--- config.mk ---
export PLATFORM = asap7
export DESIGN_NAME = draw_seq
export DESIGN_NICKNAME = d
export VERILOG_FILES = /design/src/rtl/draw_pkg.sv /design/src/rtl/key_edge.sv /design/src/rtl/draw_seq.sv
export SDC_FILE = /design/constraint.sdc
export NUM_CORES = 1
export LEC_CHECK = 0
export CORE_MARGIN = 1
export CORE_UTILIZATION = 68
export CORNER = TC
export CTS_CLUSTER_DIAMETER = 20
export CTS_CLUSTER_SIZE = 10
export DETAILED_ROUTE_END_ITERATION = 8
export DONT_BUFFER_PORTS = 1
export GPL_TIMING_DRIVEN = 1
export HOLD_SLACK_MARGIN = 6.0
export PLACE_DENSITY = 0.87
export SYNTH_ARGS = -nofsm -noshare
export SYNTH_HDL_FRONTEND = slang
export SYNTH_SLANG_ARGS = --single-unit
--- constraint.sdc ---
# times in ps, capacitances in fF
create_clock -name CLK -period 1070 [get_ports CLK]
set_clock_uncertainty 20 [all_clocks]
set_input_delay 53.5 -clock CLK [delete_from_list [all_inputs] [get_ports CLK]]
set_output_delay 53.5 -clock CLK [all_outputs]
set_load 1 [all_outputs]
--- src/rtl/draw_pkg.sv ---
// Shared state types, colour table and message ROM for draw_seq.
// Build with DRAW_GRADIENT_EN defined to append a position-dependent gradient colour.
package draw_pkg;

   typedef enum logic {FILL, DONE} raster_st_e;
   typedef enum logic [1:0] {IDLE, ERASE, WRITE} text_st_e;

   localparam logic [7:0] SPACE = 8'h20;
   localparam int IDX_W = 3;

`ifdef DRAW_GRADIENT_EN
   localparam int N_COLOURS = 7;
`else
   localparam int N_COLOURS = 6;
`endif
   localparam int GRAD_IDX = 6;

   // {r,g,b} channel-on flags; a set flag drives that channel to full scale.
   localparam logic [2:0] C_WHITE   = 3'b111;
   localparam logic [2:0] C_CYAN    = 3'b011;
   localparam logic [2:0] C_RED     = 3'b100;
   localparam logic [2:0] C_MAGENTA = 3'b101;
   localparam logic [2:0] C_GREEN   = 3'b010;
   localparam logic [2:0] C_YELLOW  = 3'b110;

   function automatic logic [2:0] colour_flags(input logic [IDX_W-1:0] idx);
      case (idx)
         3'd0:    return C_WHITE;
         3'd1:    return C_CYAN;
         3'd2:    return C_RED;
         3'd3:    return C_MAGENTA;
         3'd4:    return C_GREEN;
         3'd5:    return C_YELLOW;
         default: return 3'b000;
      endcase
   endfunction

   // Character 0 is the leftmost character of each string.
   localparam int MSG_ROM_LEN = 32;
   localparam logic [8*MSG_ROM_LEN-1:0] MSG0 = "HELLO, WORLD! DRAW_SEQ TEXT DEMO";
   localparam logic [8*MSG_ROM_LEN-1:0] MSG1 = "VGA FRAMEBUFFER ENGINE BANK ONE!";

   function automatic logic [7:0] msg_char(input logic bank, input int unsigned i);
      int unsigned k;
      k = i % MSG_ROM_LEN;
      return bank ? MSG1[8*(MSG_ROM_LEN-1-k) +: 8] : MSG0[8*(MSG_ROM_LEN-1-k) +: 8];
   endfunction

endpackage

--- src/rtl/key_edge.sv ---
// Two-flop synchroniser for an active-low key with a one-cycle falling-edge pulse.
// Flops reset to "released" so a key held through reset never produces an edge.
module key_edge (
   input  logic CLK,
   input  logic NRST,
   input  logic key_n,
   output logic pressed,
   output logic fall
);

   logic meta_q, meta_d;
   logic sync_q, sync_d;
   logic prev_q, prev_d;

   always_comb begin
      meta_d = key_n;
      sync_d = meta_q;
      prev_d = sync_q;
   end

   always_ff @(posedge CLK) begin
      if (!NRST) begin
         meta_q <= 1'b1;
         sync_q <= 1'b1;
         prev_q <= 1'b1;
      end else begin
         meta_q <= meta_d;
         sync_q <= sync_d;
         prev_q <= prev_d;
      end
   end

   assign pressed = ~sync_q;
   assign fall    = prev_q & ~sync_q;

endmodule

--- src/rtl/draw_seq.sv ---
// Raster colour-fill engine and banked text-placement engine driven from board keys/switches.
// Defining DRAW_GRADIENT_EN adds a seventh, gradient entry to the raster colour table.
module draw_seq
   import draw_pkg::*;
#(
   parameter int XW      = 8,
   parameter int YW      = 8,
   parameter int CW      = 3,
   parameter int DWELL_W = 24,
   parameter int CXW     = 5,
   parameter int CYW     = 4,
   parameter int MSG_LEN = 8
) (
   input  logic           CLK,
   input  logic           NRST,
   input  logic [9:0]     SW,
   input  logic [3:0]     KEY,
   output logic [XW-1:0]  X,
   output logic [YW-1:0]  Y,
   output logic [CW-1:0]  R,
   output logic [CW-1:0]  G,
   output logic [CW-1:0]  B,
   output logic           WE,
   output logic [CXW-1:0] CX,
   output logic [CYW-1:0] CY,
   output logic [7:0]     CHAR,
   output logic           CWE
);

   localparam logic [IDX_W-1:0] LAST_IDX = IDX_W'(N_COLOURS - 1);
   localparam logic [CXW-1:0]   LAST_I   = CXW'(MSG_LEN - 1);

   logic restart_edge, pause_lvl, place_edge;
   logic restart_lvl_unused, pause_edge_unused, place_lvl_unused, key3_unused;

   key_edge u_key_restart (.CLK(CLK), .NRST(NRST), .key_n(KEY[0]), .pressed(restart_lvl_unused), .fall(restart_edge));
   key_edge u_key_pause   (.CLK(CLK), .NRST(NRST), .key_n(KEY[1]), .pressed(pause_lvl),          .fall(pause_edge_unused));
   key_edge u_key_place   (.CLK(CLK), .NRST(NRST), .key_n(KEY[2]), .pressed(place_lvl_unused),   .fall(place_edge));
   assign key3_unused = KEY[3];

   // ---------------- raster engine ----------------
   raster_st_e          ras_st_q, ras_st_d;
   logic [IDX_W-1:0]    idx_q, idx_d;
   logic [DWELL_W-1:0]  dwell_q, dwell_d;
   logic [XW+YW-1:0]    addr_q, addr_d;
   logic [XW-1:0]       x_q, x_d;
   logic [YW-1:0]       y_q, y_d;
   logic [3*CW-1:0]     rgb_q, rgb_d;
   logic                we_q, we_d;
   logic [2:0]          flags;
   logic [3*CW-1:0]     rgb_fill;

   always_comb begin
      flags    = colour_flags(idx_q);
      rgb_fill = {{CW{flags[2]}}, {CW{flags[1]}}, {CW{flags[0]}}};
`ifdef DRAW_GRADIENT_EN
      if (idx_q == IDX_W'(GRAD_IDX))
         rgb_fill = {{CW{1'b1}}, addr_q[XW+YW-1 -: CW], addr_q[XW-1 -: CW]};
`endif
   end

   always_comb begin
      ras_st_d = ras_st_q;
      idx_d    = idx_q;
      dwell_d  = dwell_q;
      addr_d   = addr_q;
      x_d      = x_q;
      y_d      = y_q;
      rgb_d    = rgb_q;
      we_d     = 1'b0;
      if (restart_edge) begin
         ras_st_d = FILL;
         idx_d    = '0;
         dwell_d  = '0;
         addr_d   = '0;
         x_d      = '0;
         y_d      = '0;
         rgb_d    = '0;
      end else begin
         unique case (ras_st_q)
            FILL: if (!pause_lvl) begin
               we_d       = 1'b1;
               {y_d, x_d} = addr_q;
               rgb_d      = rgb_fill;
               addr_d     = addr_q + (XW+YW)'(1);
               dwell_d    = dwell_q + DWELL_W'(1);
               if (&dwell_q) begin
                  if (idx_q == LAST_IDX) ras_st_d = DONE;
                  else                   idx_d    = idx_q + IDX_W'(1);
               end
            end
            DONE: begin
               x_d   = '0;
               y_d   = '0;
               rgb_d = '0;
            end
            default: ras_st_d = FILL;
         endcase
      end
   end

   // ---------------- text engine ----------------
   text_st_e          txt_st_q, txt_st_d;
   logic [CXW-1:0]    i_q, i_d;
   logic [CXW-1:0]    new_col_q, new_col_d, prev_col_q, prev_col_d, cx_q, cx_d;
   logic [CYW-1:0]    new_row_q, new_row_d, prev_row_q, prev_row_d, cy_q, cy_d;
   logic              bank_q, bank_d;
   logic [7:0]        char_q, char_d;
   logic              cwe_q, cwe_d;

   // The first erase write is issued on the detection cycle itself, so IDLE emits slot 0.
   always_comb begin
      txt_st_d   = txt_st_q;
      i_d        = i_q;
      new_col_d  = new_col_q;
      new_row_d  = new_row_q;
      bank_d     = bank_q;
      prev_col_d = prev_col_q;
      prev_row_d = prev_row_q;
      cx_d       = cx_q;
      cy_d       = cy_q;
      char_d     = char_q;
      cwe_d      = 1'b0;
      unique case (txt_st_q)
         IDLE: if (place_edge) begin
            new_col_d = CXW'(SW[8:4]);
            new_row_d = CYW'(SW[3:0]);
            bank_d    = SW[9];
            cwe_d     = 1'b1;
            cx_d      = prev_col_q;
            cy_d      = prev_row_q;
            char_d    = SPACE;
            if (MSG_LEN == 1) begin
               txt_st_d = WRITE;
               i_d      = '0;
            end else begin
               txt_st_d = ERASE;
               i_d      = CXW'(1);
            end
         end
         ERASE: begin
            cwe_d  = 1'b1;
            cx_d   = prev_col_q + i_q;
            cy_d   = prev_row_q;
            char_d = SPACE;
            if (i_q == LAST_I) begin
               txt_st_d = WRITE;
               i_d      = '0;
            end else begin
               i_d = i_q + CXW'(1);
            end
         end
         WRITE: begin
            cwe_d  = 1'b1;
            cx_d   = new_col_q + i_q;
            cy_d   = new_row_q;
            char_d = msg_char(bank_q, 32'(i_q));
            if (i_q == LAST_I) begin
               txt_st_d   = IDLE;
               i_d        = '0;
               prev_col_d = new_col_q;
               prev_row_d = new_row_q;
            end else begin
               i_d = i_q + CXW'(1);
            end
         end
         default: txt_st_d = IDLE;
      endcase
   end

   always_ff @(posedge CLK) begin
      if (!NRST) begin
         ras_st_q   <= FILL;
         idx_q      <= '0;
         dwell_q    <= '0;
         addr_q     <= '0;
         x_q        <= '0;
         y_q        <= '0;
         rgb_q      <= '0;
         we_q       <= 1'b0;
         txt_st_q   <= IDLE;
         i_q        <= '0;
         new_col_q  <= '0;
         new_row_q  <= '0;
         bank_q     <= 1'b0;
         prev_col_q <= '0;
         prev_row_q <= '0;
         cx_q       <= '0;
         cy_q       <= '0;
         char_q     <= '0;
         cwe_q      <= 1'b0;
      end else begin
         ras_st_q   <= ras_st_d;
         idx_q      <= idx_d;
         dwell_q    <= dwell_d;
         addr_q     <= addr_d;
         x_q        <= x_d;
         y_q        <= y_d;
         rgb_q      <= rgb_d;
         we_q       <= we_d;
         txt_st_q   <= txt_st_d;
         i_q        <= i_d;
         new_col_q  <= new_col_d;
         new_row_q  <= new_row_d;
         bank_q     <= bank_d;
         prev_col_q <= prev_col_d;
         prev_row_q <= prev_row_d;
         cx_q       <= cx_d;
         cy_q       <= cy_d;
         char_q     <= char_d;
         cwe_q      <= cwe_d;
      end
   end

   assign X         = x_q;
   assign Y         = y_q;
   assign {R, G, B} = rgb_q;
   assign WE        = we_q;
   assign CX        = cx_q;
   assign CY        = cy_q;
   assign CHAR      = char_q;
   assign CWE       = cwe_q;

endmodule
Word level (Yosys, flattened, before mapping)
Index checks and enable logic that the tools add are counted.
{"block": "classes", "reduce_logical": 15, "shifts": 2, "multipliers": 0, "n_addsub": 7, "n_eq_ne": 12, "bitwise": 7, "div_mod_pow": 0, "order_cmp": 0, "muxes": 28}
{"cell": "indexed part select 256 x 33 -> 8 bit (first input constant)", "n": 2}
{"cell": "two-way mux 8 bit", "n": 4}
{"cell": "one-hot mux 8 bit (2 select lines)", "n": 2}
{"cell": "AND reduction 27 bit", "n": 1}
{"cell": "adder 24 x 1 -> 24 bit (second input constant)", "n": 1}
{"cell": "one-hot mux 8 bit (3 select lines)", "n": 1}
{"cell": "AND reduction 24 bit", "n": 1}
{"cell": "one-hot mux 3 bit (6 select lines)", "n": 1}
{"cell": "one-hot mux 9 bit (2 select lines)", "n": 1}
{"cell": "adder 16 x 1 -> 16 bit (second input constant)", "n": 1}
{"cell": "two-way mux 5 bit", "n": 3}
{"cell": "one-hot mux 5 bit (3 select lines)", "n": 1}
{"cell": "one-hot mux 4 bit (3 select lines)", "n": 1}
{"cell": "adder 5 bit", "n": 2}
{"cell": "one-hot mux 5 bit (2 select lines)", "n": 1}
{"cell": "AND reduction 2 bit", "n": 5}
{"cell": "two-way mux 9 bit", "n": 1}
{"cell": "equality test 3 x 2 -> 1 bit (second input constant)", "n": 2}
{"cell": "equality test 3 bit (second input constant)", "n": 2}
{"cell": "two-way mux 1 bit", "n": 6}
{"cell": "two-way mux 2 bit", "n": 3}
{"cell": "!= test 2 bit (second input constant)", "n": 3}
{"cell": "one-hot mux 2 bit (3 select lines)", "n": 1}
{"cell": "subtractor 5 x 5 -> 6 bit (first input constant)", "n": 1}
{"cell": "other kinds (18)", "n": 24}
{"block": "totals", "latchBits": 0, "rom_bits": 0, "reg_bits": 122, "input_bits": 16, "mem_count": 0, "output_inout_bits": 44, "mem_bits_rw": 0}

Longest topological paths before layout
Gate-level depths: netlist of run 1.
{"block": "logic_depth", "word_depth": 5, "depth_mapped": 11}

By module
A second synthesis of run 1 with hierarchy kept.
{"block": "hier_totals", "hier_cells": 636, "hier_area_um2": 82.916}
{"module": "draw_seq", "cells_each": 609, "seq_area_each_um2": 31.201, "instances": 1, "area_per_inst_um2": 78.280}
{"module": "key_edge", "cells_each": 9, "seq_area_each_um2": 0.875, "instances": 3, "area_per_inst_um2": 1.545}

Worst setup path before layout of run 1
Ideal clock, no wire load.
{"block": "synth_path", "path_kind": "register to register", "startpoint": "register txt_st_q[1]", "endpoint": "register cx_q[3], in the netlist CX[3]", "arrival_time_ps": 378.2, "setup_slack_ps": 665.1, "required_ps": 1043.2, "synth_period_minus_slack_ps": 404.9, "n_path_buf": 1, "path_stages_with_launch": 12, "setup_ps": 6.8, "path_cell_list": "DFFHQNx1 INVx1 NAND2x1 BUFx2 AO21x1 OR2x2 FAx1 FAx1 XOR2x2 OAI22x1 OR3x1 OA211x2"}
{"block": "synth_between", "elab_chain_cells": 3, "elab_cells_between_ends": 7, "classes_between": "eq/ne: 3; mux: 1; reduce/logical: 3"}
{"element": "start: declaration", "line_no": "draw_seq.sv:103", "text": "text_st_e txt_st_q, txt_st_d;"}
{"element": "start signal: assignment", "line_no": "draw_seq.sv:201", "text": "txt_st_q <= txt_st_d;"}
{"element": "equality test 2 bit, or another cell as far along", "line_no": "draw_seq.sv:124", "text": "unique case (txt_st_q)"}
{"element": "nonzero test 3 bit (no line) or != test 2 bit (tied branches)"}
{"element": "AND reduction 2 bit (no line)"}
{"element": "end signal: assignment", "line_no": "draw_seq.sv:188", "text": "cx_q <= '0;"}
{"element": "end signal: assignment", "line_no": "draw_seq.sv:208", "text": "cx_q <= cx_d;"}
{"element": "end: declaration", "line_no": "draw_seq.sv:105", "text": "logic [CXW-1:0] new_col_q, new_col_d, prev_col_q, prev_col_d, cx_q, cx_d;"}
Parallel ways exist; a longest one is shown, timed or not.
A chain may end at the register's enable or synchronous reset.

Final worst setup path of run 1
Ends and elaborated chain as after synthesis.

==> summary.md, run 1 <==
| Metric | Value |
|---|---|
| Outcome | `finished, final reports clean` |
| Post-synth cell types | `33` |
| Fin. Hold Viols | `0` |
| Non-Filler Cell Area, Final | `~87 µm²` |
| Sum Neg Setup Slack | `0 ps` |
| TritonRoute pass-1 iters | `4` |
| Max rail drop VDD | `about 2.3 mV` |
| Kind of end point of the critical path | `flip-flop` |
| DR vias | `5552` |
| Hold Crit Start | `KEY[1]` |
| Hold Path Class | `in -> reg` |
| DRT antenna net count | `0` |
| Starting Density | `0.691` |
| Rows | `40` |
| RSZ-0062 raised after global routing | `false` |
| Post-synth top area share | `0.414` |
| Pin count of the biggest net entering global routing | `45` |
| Pleak | `roughly 82 nW` |
| Hold path cells | `4` |
| Final #Nets | `650` |
| Crit path launch | `txt_st_q[1]` |
| Clk pin slew, worst setup/hold paths | `14 ps` |
| Setup-failing EPs final | `0` |
| Routed wire length per instance | `between 1.5 and 2 µm` |
| Slew headroom | `0.471` |
| Post-DP Area | `roughly 80 µm²` |
| Grt total ovfl | `0` |
| I/O pin cnt | `60` |
| Routed M4 length | `124 µm` |
| Die W | `between 10 and 15 µm` |
| Post-synthesis sequential area ratio | `0.414` |
| Pwr Total | `about 0.00029 W` |
| ANT cells | `0` |
| Synthesis warning total | `1` |
| Wire length on M3 | `740 µm` |
| CP Cell Sequence | `INVx1 -> NAND2x1 -> AO21x1 -> OR2x2 -> FAx1 -> FAx1 -> XOR2x2 -> OAI22x1 -> OR3x1 -> OA211x2` |
| Vias in the first global route | `slightly above 5000` |
| Number of synthesized register bits | `115` |
| Worst path required time | `1124 ps` |
| Root buffer cell | `BUFx4` |
| Post-layout util | `0.744` |
| Share of cells above drive strength 1 | `0.302` |
| Register-to-Register Path Depth | `10` |
| # Max-Cap Violations | `0` |
| Crit path DAT | `roughly 540 ps` |
| Area leader, netlist | `DFFHQNx1` |
| Dpl hpwl | `910 µm` |
| PortBufs | `0` |
| Synthesized cell area | `81.0 µm²` |
| CP max-delay cell | `DFFHQNx1` |
| Crit path time final | `approximately 490 ps` |
| Slew of the pin with the lowest slew margin | `around 170 ps` |
| CTS sink cnt | `115` |
| DRT M2 WL | `roughly 480 µm` |
| Max frequency | `2.05 GHz` |
| Net count after synthesis | `between 600 and 700` |
| DRC | `0` |
| Final RePlAce weighted congestion | `~0.52` |
| Startpoint Class | `flip-flop` |
| Deepest clock path buffer count | `2` |
| Fin crit share | `0.456` |
| GR Util All Layers | `0.107` |
| Max FO, Critical Path | `17` |
| PD cells | `roughly 3300 nW/µm²` |
| Area Growth Syn to Fin | `7.63%` |
| WS Path Type | `reg -> reg` |
| Starting DRT DRC Count | `between 150 and 200` |
| Reg-to-reg critical path startpoint | `txt_st_q[1]` |
| First-pass GRT wire length | `about 2.3 mm` |
| Full die area | `167 µm²` |
| CP Depth | `10` |
| H-tree Lvls | `4` |
| Syn Inst Count | `~630` |
| Inst Count DP | `661` |
| CP peak stage delay | `71 ps` |
| Core ar. | `about 120 µm²` |
| CP delay by family, top | `simple AND/OR/NAND/NOR gates` |
| Final WL | `approximately 1.4 mm` |
| Via density | `between 7 and 8` |
| Setup Fix Bufs, Post-CTS | `0` |
| Max-slew violations | `0` |
| Worst-skew pair later-pin latency | `between 80 and 90 ps` |
| Top cells by area, synth | `DFFHQNx1 41%, NAND2x1 5.2%, AND3x1 4.8%` |
| Total CTS buffers | `17` |
| Buf+Inv Stages, Crit Path | `1` |
| Fillers | `525` |
| Final Non-Filler Cells | `~720` |
| CTS tree | `built` |
| Post-Syn Area per Cell | `between 0.1 and 0.15 µm²` |
| Most used cell, CP | `FAx1` |
| Die height | `roughly 13 µm` |
-- power breakdown --
part	leakage, nW	internal, W	switching, W
logic	50.2	0.00000842	0.0000101
registers	25.3	0.000132	0.00000328
clock network	6.92	0.0000878	0.0000495
total	82.5	0.000228	0.0000628
-- worst reg2reg max path, stage by stage (launching register included) --
cell and delay [ps]:
DFFHQNx1 71, INVx1 58, NAND2x1 71, AO21x1 40
OR2x2 25, FAx1 34, FAx1 36, XOR2x2 46
OAI22x1 12, OR3x1 31, OA211x2 36
-- registers in the layout, summed over array words and instances (netlist names), 2 cells and up --
register	count
dwell_q	24
addr_q	16
X	8
Y	8
CHAR	7
CX	5
i_q	5
new_col_q	5
prev_col_q	5
CY	4
new_row_q	4
prev_row_q	4
idx_q	3
rgb_q	3
txt_st_q	2
-- layout by cell type, fill, tap and decap left out, types with 2 or more instances in the layout --
cell type	Yosys	routed
BUFx10	0	19
OA211x2	29	29
OAI22x1	17	17
OA21x2	12	12
AO32x1	12	12
INVx3	0	2
DFFHQNx1	115	115
XNOR2x2	4	4
FAx1	2	2
AND3x1	44	44
OR5x1	6	6
BUFx2	45	36
OR3x1	33	33
AND2x2	36	36
OR2x2	28	28
AO21x1	41	41
AOI211x1	5	5
AO221x1	9	9
MAJx2	2	2
OAI21x1	13	13
OR4x1	12	12
AOI21x1	5	5
NOR2x1	7	7
INVx1	70	70
AND4x1	5	5
AO22x1	3	3
XOR2x2	17	17
NAND2x1	48	48
BUFx4f	0	4
-- final cells by class --
type	instances	area, µm²	area share
tap	80	2.33	0.0268
tie	1	0.0437	0.000502
sequential	115	33.5	0.385
clock inverter	2	0.146	0.00167
inverter	71	3.12	0.0358
timing repair buffer	32	2.33	0.0268
clock buffer	28	4.74	0.0543
multi-input combinational	394	41.0	0.470
-- layer usage --
| layer | part of all wire | GRT usage |
|---|---|---|
| M3 | 0.53 | 0.226 |
| M5 | 0.035 | 0.0343 |
| M6 | 0 | 0 |
| M7 | 0 | 0 |
| M2 | 0.34 | 0.223 |
| M4 | 0.089 | 0.0385 |
-- worst paths after layout --
path,end,slack [ps]
setup / recovery,CX[3],582
hold / removal,u_key_pause.meta_q,11
setup reg to reg,CX[3],582
hold reg to reg,u_key_place.prev_d,24
-- cell families (layout without fill, tap and decap cells) --
logic type	after synthesis	in the layout	synth area share
XOR/XNOR	21	21	0.0416
adder cells (fa/ha/maj)	4	4	0.00828
buffers and inverters	117	133	0.0801
flip-flops	115	115	0.414
AO/OA/AOI/OAI	149	149	0.212
AND/OR/NAND/NOR	220	220	0.243
other	1	1	0.000540
-- synthesized netlist by cell type, drive strengths merged --
cell type	n
AND2	37
AND3	44
AND4	5
AO21	41
AO22	3
AO221	9
AO32	12
AO33	1
AOI21	5
AOI211	5
AOI22	1
BUF	46
DFFHQN	115
FA	2
INV	71
MAJ	2
NAND2	48
NOR2	7
OA21	12
OA211	29
OA22	1
OAI21	13
OAI22	17
OR2	28
OR3	33
OR4	12
OR5	6
TIELO	1
XNOR2	4
XOR2	17
-- metrics by stage --
stage | setup WS, ps | hold WS, ps
final | 582 | 10.6
after global routing | 570 | 6.75
after CTS | 589 | 9.18
after detailed placement | 596 | 26.4
after global placement | 601 | 26.3
after floorplan | 665 | 25.7
-- what timing repair did --
item	4_1_cts	5_1_grt
resized for setup	0	0
hold buffers	32	0
endpoints found under the hold margin	49	0
Note: power is estimated with default switching activity, not from simulation.
==> inputs of run 2 (changes only) <==
--- a/config.mk
+++ b/config.mk
@@ -6,7 +6,7 @@
 export NUM_CORES = 1
 export LEC_CHECK = 0
 export CORE_MARGIN = 1
-export CORE_UTILIZATION = 68
+export CORE_UTILIZATION = 63
 export CORNER = TC
 export CTS_CLUSTER_DIAMETER = 20
 export CTS_CLUSTER_SIZE = 10
@@ -14,7 +14,7 @@
 export DONT_BUFFER_PORTS = 1
 export GPL_TIMING_DRIVEN = 1
 export HOLD_SLACK_MARGIN = 6.0
-export PLACE_DENSITY = 0.87
+export PLACE_DENSITY = 0.81
 export SYNTH_ARGS = -nofsm -noshare
 export SYNTH_HDL_FRONTEND = slang
 export SYNTH_SLANG_ARGS = --single-unit
==> constraint.sdc (replaced) <==
# times in ps, capacitances in fF
create_clock -name CLK -period 480 [get_ports CLK]
set_clock_uncertainty 20 [all_clocks]
set_input_delay 24 -clock CLK [delete_from_list [all_inputs] [get_ports CLK]]
set_output_delay 24 -clock CLK [all_outputs]
set_load 1 [all_outputs]
==> summary.md, run 2 (same netlist as run 1, synthesis figures left out) <==
| Metric | Value |
|---|---|
| Outcome | `finished, final reports clean` |
| Share of cells above drive strength 1 | `0.345 (+0.0428)` |
| RSZ-0062 raised after global routing | `false` |
| H-tree Lvls | `4 (unchanged)` |
| Via density | `7.49 (-2.4%)` |
| Hold Path Class | `in -> reg` |
| Dpl hpwl | `954 µm (+4.8%)` |
| Die W | `13.3 µm (+3.3%)` |
| Starting DRT DRC Count | `204 (+5.2%)` |
| CP delay by family, top | `simple AND/OR/NAND/NOR gates` |
| Final RePlAce weighted congestion | `0.522 (+1.3%)` |
| Pin count of the biggest net entering global routing | `41 (-8.9%)` |
| Setup-failing EPs final | `0 (unchanged)` |
| Pleak | `87.2 nW (+5.7%)` |
| TritonRoute pass-1 iters | `4 (unchanged)` |
| Kind of end point of the critical path | `flip-flop` |
| Commonest non-fill, non-tap cell in the layout | `DFFHQNx1` |
| Largest register FFs | `24 (unchanged)` |
| Max FO, Critical Path | `6 (-11)` |
| Fin. Hold Viols | `0 (unchanged)` |
| CTS tree | `built` |
| Largest registers | `dwell_q x24, addr_q x16` |
| Rows | `41 (+2.5%)` |
| Hold path cells | `5 (+1)` |
| DRC | `0 (unchanged)` |
| ANT cells | `0 (unchanged)` |
| CP Cell Sequence | `INVx2 -> OR5x1 -> OR5x1 -> OR5x1 -> OR3x1 -> XOR2x2 -> AND2x4` |
| Routed M4 length | `135 µm (+8.9%)` |
| Wire length on M3 | `789 µm (+6.6%)` |
| Full die area | `178 µm² (+6.7%)` |
| Core ar. | `125 µm² (+6.6%)` |
| Die height | `13.3 µm (+3.3%)` |
| Root buffer cell | `BUFx4` |
| Max frequency | `2.44 GHz (+19%)` |
| DR vias | `5746 (+3.5%)` |
| Routed wire length per instance | `1.94 µm (+0.55%)` |
| Final #Nets | `690 (+6.2%)` |
| Starting Density | `0.649 (-0.0427)` |
| Slew headroom | `0.482 (+0.0116)` |
| Non-Filler Cell Area, Final | `90.4 µm² (+3.6%)` |
| # Max-Cap Violations | `0 (unchanged)` |
| Clk pin slew, worst setup/hold paths | `14 ps (about the same)` |
| CTS sink cnt | `115 (unchanged)` |
| PortBufs | `0 (unchanged)` |
| Buf+Inv Stages, Crit Path | `1 (unchanged)` |
| Most frequent cells in the layout | `115 x DFFHQNx1, 70 x INVx1, 61 x BUFx2` |
| Final Non-Filler Cells | `767 (+6.1%)` |
| Max-slew violations | `0 (unchanged)` |
| Crit path DAT | `459 ps (-83 ps)` |
| DRT antenna net count | `0 (unchanged)` |
| Sum Neg Setup Slack | `0 ps (unchanged)` |
| Max rail drop VDD | `6.08 mV (+160%)` |
| CP peak stage delay | `68 ps (-3 ps)` |
| Largest Register | `dwell_q` |
| Vias in the first global route | `5461 (+5.3%)` |
| DRT M2 WL | `516 µm (+7.7%)` |
| Post-DP Area | `81.3 µm² (+1.6%)` |
| Slew of the pin with the lowest slew margin | `166 ps (-3.70 ps)` |
| Grt total ovfl | `0 (unchanged)` |
| PD cells | `7230 nW/µm² (+120%)` |
| Most used cell, CP | `OR5x1` |
| CP Depth | `7 (-3)` |
| Fin crit share | `0.853 (+0.397)` |
| Worst path required time | `530 ps (-595 ps)` |
| Fillers | `554 (+5.5%)` |
| GR Util All Layers | `0.106 (-0.00129)` |
| I/O pin cnt | `60 (unchanged)` |
| Total CTS buffers | `17 (unchanged)` |
| WS Path Type | `reg -> reg` |
| Final WL | `1.49 mm (+6.7%)` |
| Post-layout util | `0.723 (-0.0205)` |
| Crit path time final | `409 ps (-78.7 ps)` |
| Area Growth Syn to Fin | `11.6%` |
| Final setup margin | `70.6 ps (-511 ps)` |
| Worst-skew pair later-pin latency | `84 ps (about the same)` |
| Register-to-Register Path Depth | `7 (-3)` |
| Deepest clock path buffer count | `2 (unchanged)` |
| First-pass GRT wire length | `2.48 mm (+5.7%)` |
| Startpoint Class | `flip-flop` |
| Inst Count DP | `677 (+2.4%)` |
| Pre-CTS setup slack | `70.3 ps (-526 ps)` |
| CP max-delay cell | `DFFHQNx1` |
| Setup Fix Bufs, Post-CTS | `0 (unchanged)` |
-- run 2: changes by cell type in the layout (fill, tap and decap cells not counted) --
cell | before | now
BUFx2 | 36 | 61
BUFx3 | 0 | 14
INVx3 | 2 | 4
BUFx4f | 4 | 5
INVx6 | 0 | 1
INVx5 | 0 | 1
BUFx10 | 19 | 17
-- run 2: metal layers --
| layer | share of wire | vias to the layer above | GRT usage |
|---|---|---|---|
| M1 | - | 2240 | - |
| M2 | 0.35 | 3091 | 0.220 |
| M3 | 0.53 | 357 | 0.225 |
| M4 | 0.091 | 58 | 0.0383 |
| M5 | 0.030 | 0 | 0.0311 |
| M6 | 0 | 0 | 0 |
| M7 | 0 | - | 0 |
-- run 2: power by group --
group / switching [W] / total (W) / internal [W] / leakage [nW]
Sequential: 0.00000465 / 0.000299 / 0.000294 / 25.3
Combinational: 0.0000267 / 0.0000494 / 0.0000226 / 55.0
Clock: 0.000121 / 0.000305 / 0.000185 / 6.81
-- run 2: what timing repair did --
item,CTS,global route
hold buffers,58,0
gates resized for setup,0,0
hold endpoints to repair,88,0
-- run 2: cell type report --
type | count | area, µm² | share of cell area
Clock buffer | 26 | 4.37 | 0.0484
Clock inverter | 6 | 0.510 | 0.00565
Inverter | 71 | 3.12 | 0.0345
Multi-Input combinational cell | 394 | 41.0 | 0.453
Sequential cell | 115 | 33.5 | 0.371
Tap cell | 82 | 2.39 | 0.0265
Tie cell | 1 | 0.0437 | 0.000484
Timing Repair Buffer | 72 | 5.45 | 0.0603
-- run 2: worst register-to-register path, stage by stage (launching register included) --
cell      delay, ps
DFFHQNx1         68
INVx2            20
OR5x1            59
OR5x1            68
OR5x1            67
OR3x1            40
XOR2x2           37
AND2x4           18
-- run 2: path summary, 6_finish.rpt --
kind | startpoint | endpoint | slack, ps
worst max register to register | ras_st_q | addr_q[15] | 71
worst min register to register | u_key_pause.meta_q | u_key_pause.prev_d | 26
worst min-delay path | SW[4] | new_col_q[0] | 8
worst max-delay path | ras_st_q | addr_q[15] | 71
-- run 2: metrics by stage --
stage	hold WS, ps	power [W]
3_5_place_dp	1.93	0.000347
4_1_cts	6.80	0.000653
3_3_place_gp	2.25	0.000346
2_1_floorplan	14.1	0.000346
5_1_grt	6.15	0.000666
6_report	8.46	0.000653
==> inputs of run 3 (changes only) <==
==> constraint.sdc (replaced) <==
# times in ps, capacitances in fF
create_clock -name CLK -period 480 [get_ports CLK]
set_clock_uncertainty 20 [all_clocks]
set_input_delay 0 -clock CLK [delete_from_list [all_inputs] [get_ports CLK]]
set_output_delay 0 -clock CLK [all_outputs]
set_load 1 [all_outputs]
==> summary.md, run 3 (same netlist as run 1, synthesis figures left out) <==
| Metric | Value |
|---|---|
| Clk pin slew, worst setup/hold paths | `14 ps (about the same)` |
| Hold path cells | `7 (+2)` |
| RSZ-0062 raised after global routing | `false` |
| Final WL | `1.57 mm (+5.3%)` |
| Crit path time final | `411 ps (+1.35 ps)` |
| Post-layout util | `0.742 (+0.0181)` |
| Fin crit share | `0.856 (+0.00282)` |
| WS Path Type | `reg -> reg` |
| Die height | `13.3 µm (unchanged)` |
| Rows | `41 (unchanged)` |
| Routed wire length per instance | `2.00 µm (+3.0%)` |
| PD cells | `7660 nW/µm² (+6.0%)` |
| Final setup margin | `69.3 ps (-1.35 ps)` |
| Hold Path Class | `in -> reg` |
| Buf+Inv Stages, Crit Path | `1 (unchanged)` |
| Core ar. | `125 µm² (unchanged)` |
| Root buffer cell | `BUFx4` |
| Slew of the pin with the lowest slew margin | `165 ps (-0.127 ps)` |
| Hold Crit Start | `SW[4]` |
| CP delay by family, top | `simple AND/OR/NAND/NOR gates` |
| R2R setup slack | `69 ps (about the same)` |
| Register-to-Register Path Depth | `7 (unchanged)` |
| Outcome | `finished, final reports clean` |
| Max frequency | `2.43 GHz (-0.33%)` |
| DR vias | `5792 (+0.80%)` |
| Final #Nets | `709 (+2.8%)` |
| Full die area | `178 µm² (unchanged)` |
| CTS tree | `built` |
| Max-slew violations | `0 (unchanged)` |
| Grt total ovfl | `0 (unchanged)` |
| Area Growth Syn to Fin | `14.3%` |
| Pwr Total | `0.000710 W (+8.6%)` |
| CTS sink cnt | `115 (unchanged)` |
| Commonest non-fill, non-tap cell in the layout | `DFFHQNx1` |
| Busiest grt layer | `M3` |
| Most used cell, CP | `OR5x1` |
| Setup Fix Bufs, Post-CTS | `0 (unchanged)` |
| Most frequent cells in the layout | `115 x DFFHQNx1, 78 x BUFx2, 70 x INVx1` |
| CP peak stage delay | `69 ps (about the same)` |
| Fin. Hold Viols | `0 (unchanged)` |
| Setup-failing EPs final | `0 (unchanged)` |
| Via density | `7.39 (-1.4%)` |
| Worst path required time | `530 ps (about the same)` |
| Dpl hpwl | `962 µm (+0.85%)` |
| M3 GRT Util | `0.257 (+0.0317)` |
| Die W | `13.3 µm (unchanged)` |
| Post-CTS sizing | `0 (unchanged)` |
| GR Util All Layers | `0.111 (+0.00520)` |
| Vias in the first global route | `5577 (+2.1%)` |
| Pin count of the biggest net entering global routing | `31 (-24%)` |
| Hold Path Sink | `new_col_q[0]` |
| Deepest clock path buffer count | `2 (unchanged)` |
| Worst-skew pair later-pin latency | `84 ps (about the same)` |
| TritonRoute pass-1 iters | `4 (unchanged)` |
| Sum Neg Setup Slack | `0 ps (unchanged)` |
| Startpoint Class | `flip-flop` |
| Kind of end point of the critical path | `flip-flop` |
| CP Cell Sequence | `INVx2 -> OR5x1 -> OR5x1 -> OR5x1 -> OR3x1 -> XOR2x2 -> AND2x4` |
| Share of cells above drive strength 1 | `0.360 (+0.0159)` |
| Slew headroom | `0.483 (about the same)` |
| # Max-Cap Violations | `0 (unchanged)` |
| ANT cells | `0 (unchanged)` |
| I/O pin cnt | `60 (unchanged)` |
| Pre-CTS setup slack | `70.9 ps (+0.637 ps)` |
| Starting DRT DRC Count | `147 (-28%)` |
| H-tree Lvls | `4 (unchanged)` |
| DRC | `0 (unchanged)` |
| PortBufs | `0 (unchanged)` |
| M2 Resource Use GR | `0.210 (-0.00976)` |
| Max FO, Critical Path | `6 (unchanged)` |
| Max rail drop VDD | `6.01 mV (-1.2%)` |
| DRT antenna net count | `0 (unchanged)` |
| CP max-delay cell | `OR5x1` |
| Starting Density | `0.649 (unchanged)` |
| Largest Register | `dwell_q` |
| Pleak | `90.2 nW (+3.5%)` |
| Fillers | `554 (unchanged)` |
| Reg-to-reg critical path startpoint | `ras_st_q` |
| Crit path DAT | `461 ps (+2 ps)` |
| Largest register FFs | `24 (unchanged)` |
| CP Depth | `7 (unchanged)` |
| Total CTS buffers | `17 (unchanged)` |
| FF-to-FF End | `addr_q[15]` |
| Global-route M4 utilization | `0.0389 (+0.000671)` |
| Largest registers | `dwell_q x24, addr_q x16` |
| First-pass GRT wire length | `2.56 mm (+3.2%)` |
| Final RePlAce weighted congestion | `0.519 (-0.63%)` |
run 3: cell count changes in the layout (fill, tap and decap cells not counted):
cell    previous run  this run
INVx3              4         1
BUFx24             0         2
INVx5              1         2
BUFx4f             5         3
BUFx2             61        78
BUFx10            17        20
INVx6              1         0
run 3: metrics by stage:
step / instance area (µm²) / std cells / hold slack, ps
floorplan: 81.0 / 627 / -9.88
global placement: 81.3 / 677 / -21.9
detailed placement: 81.3 / 677 / -22.0
CTS: 92.6 / 784 / 9.59
global route: 92.6 / 784 / 10.1
finish: 92.6 / 784 / 13.2
run 3: final cells by class:
class / instances / area, µm² / share of cell area
clock buffer: 27 / 5.48 / 0.0592
clock inverter: 3 / 0.277 / 0.00299
inverter: 71 / 3.12 / 0.0337
multi-input combinational: 394 / 41.0 / 0.442
sequential: 115 / 33.5 / 0.362
tap: 82 / 2.39 / 0.0258
tie: 1 / 0.0437 / 0.000472
timing repair buffer: 91 / 6.84 / 0.0738
run 3: what timing repair did:
item                                    CTS  global route
hold endpoints to repair                113             0
hold buffers                             77             0
endpoints found under the setup margin    0             0
run 3: power breakdown:
| group | internal [W] | total, W | switching (W) |
|---|---|---|---|
| logic | 0.0000245 | 0.0000523 | 0.0000277 |
| clock network | 0.000238 | 0.000359 | 0.000121 |
| registers | 0.000294 | 0.000299 | 0.00000486 |
| total | 0.000557 | 0.000710 | 0.000153 |
run 3: per-layer routing:
| layer | vias to the layer above | wire length, µm | part of all wire |
|---|---|---|---|
| M1 | 2276 | - | - |
| M2 | 3141 | 506 | 0.32 |
| M3 | 315 | 887 | 0.57 |
| M4 | 60 | 131 | 0.084 |
| M5 | 0 | 40 | 0.026 |
| M6 | 0 | 0 | 0 |
| M7 | - | 0 | 0 |
run 3: how the worst max path moves through the flow:
stage	slack (ps)	startpoint	endpoint
6_report	69	ras_st_q	addr_q[15]
3_5_place_dp	71	ras_st_q	addr_q[15]
4_1_cts	71	ras_st_q	addr_q[15]
5_1_grt	61	ras_st_q	addr_q[15]
3_3_place_gp	77	ras_st_q	addr_q[15]
2_1_floorplan	75	txt_st_q[1]	CX[3]
run 3: worst min-delay path: cells and delay by family:
| kind | cells | cell delay (ps) |
|---|---|---|
| buffers and inverters | 5 | 76 |
| AND/OR/NAND/NOR | 1 | 17 |
| AO/OA/AOI/OAI | 1 | 21 |
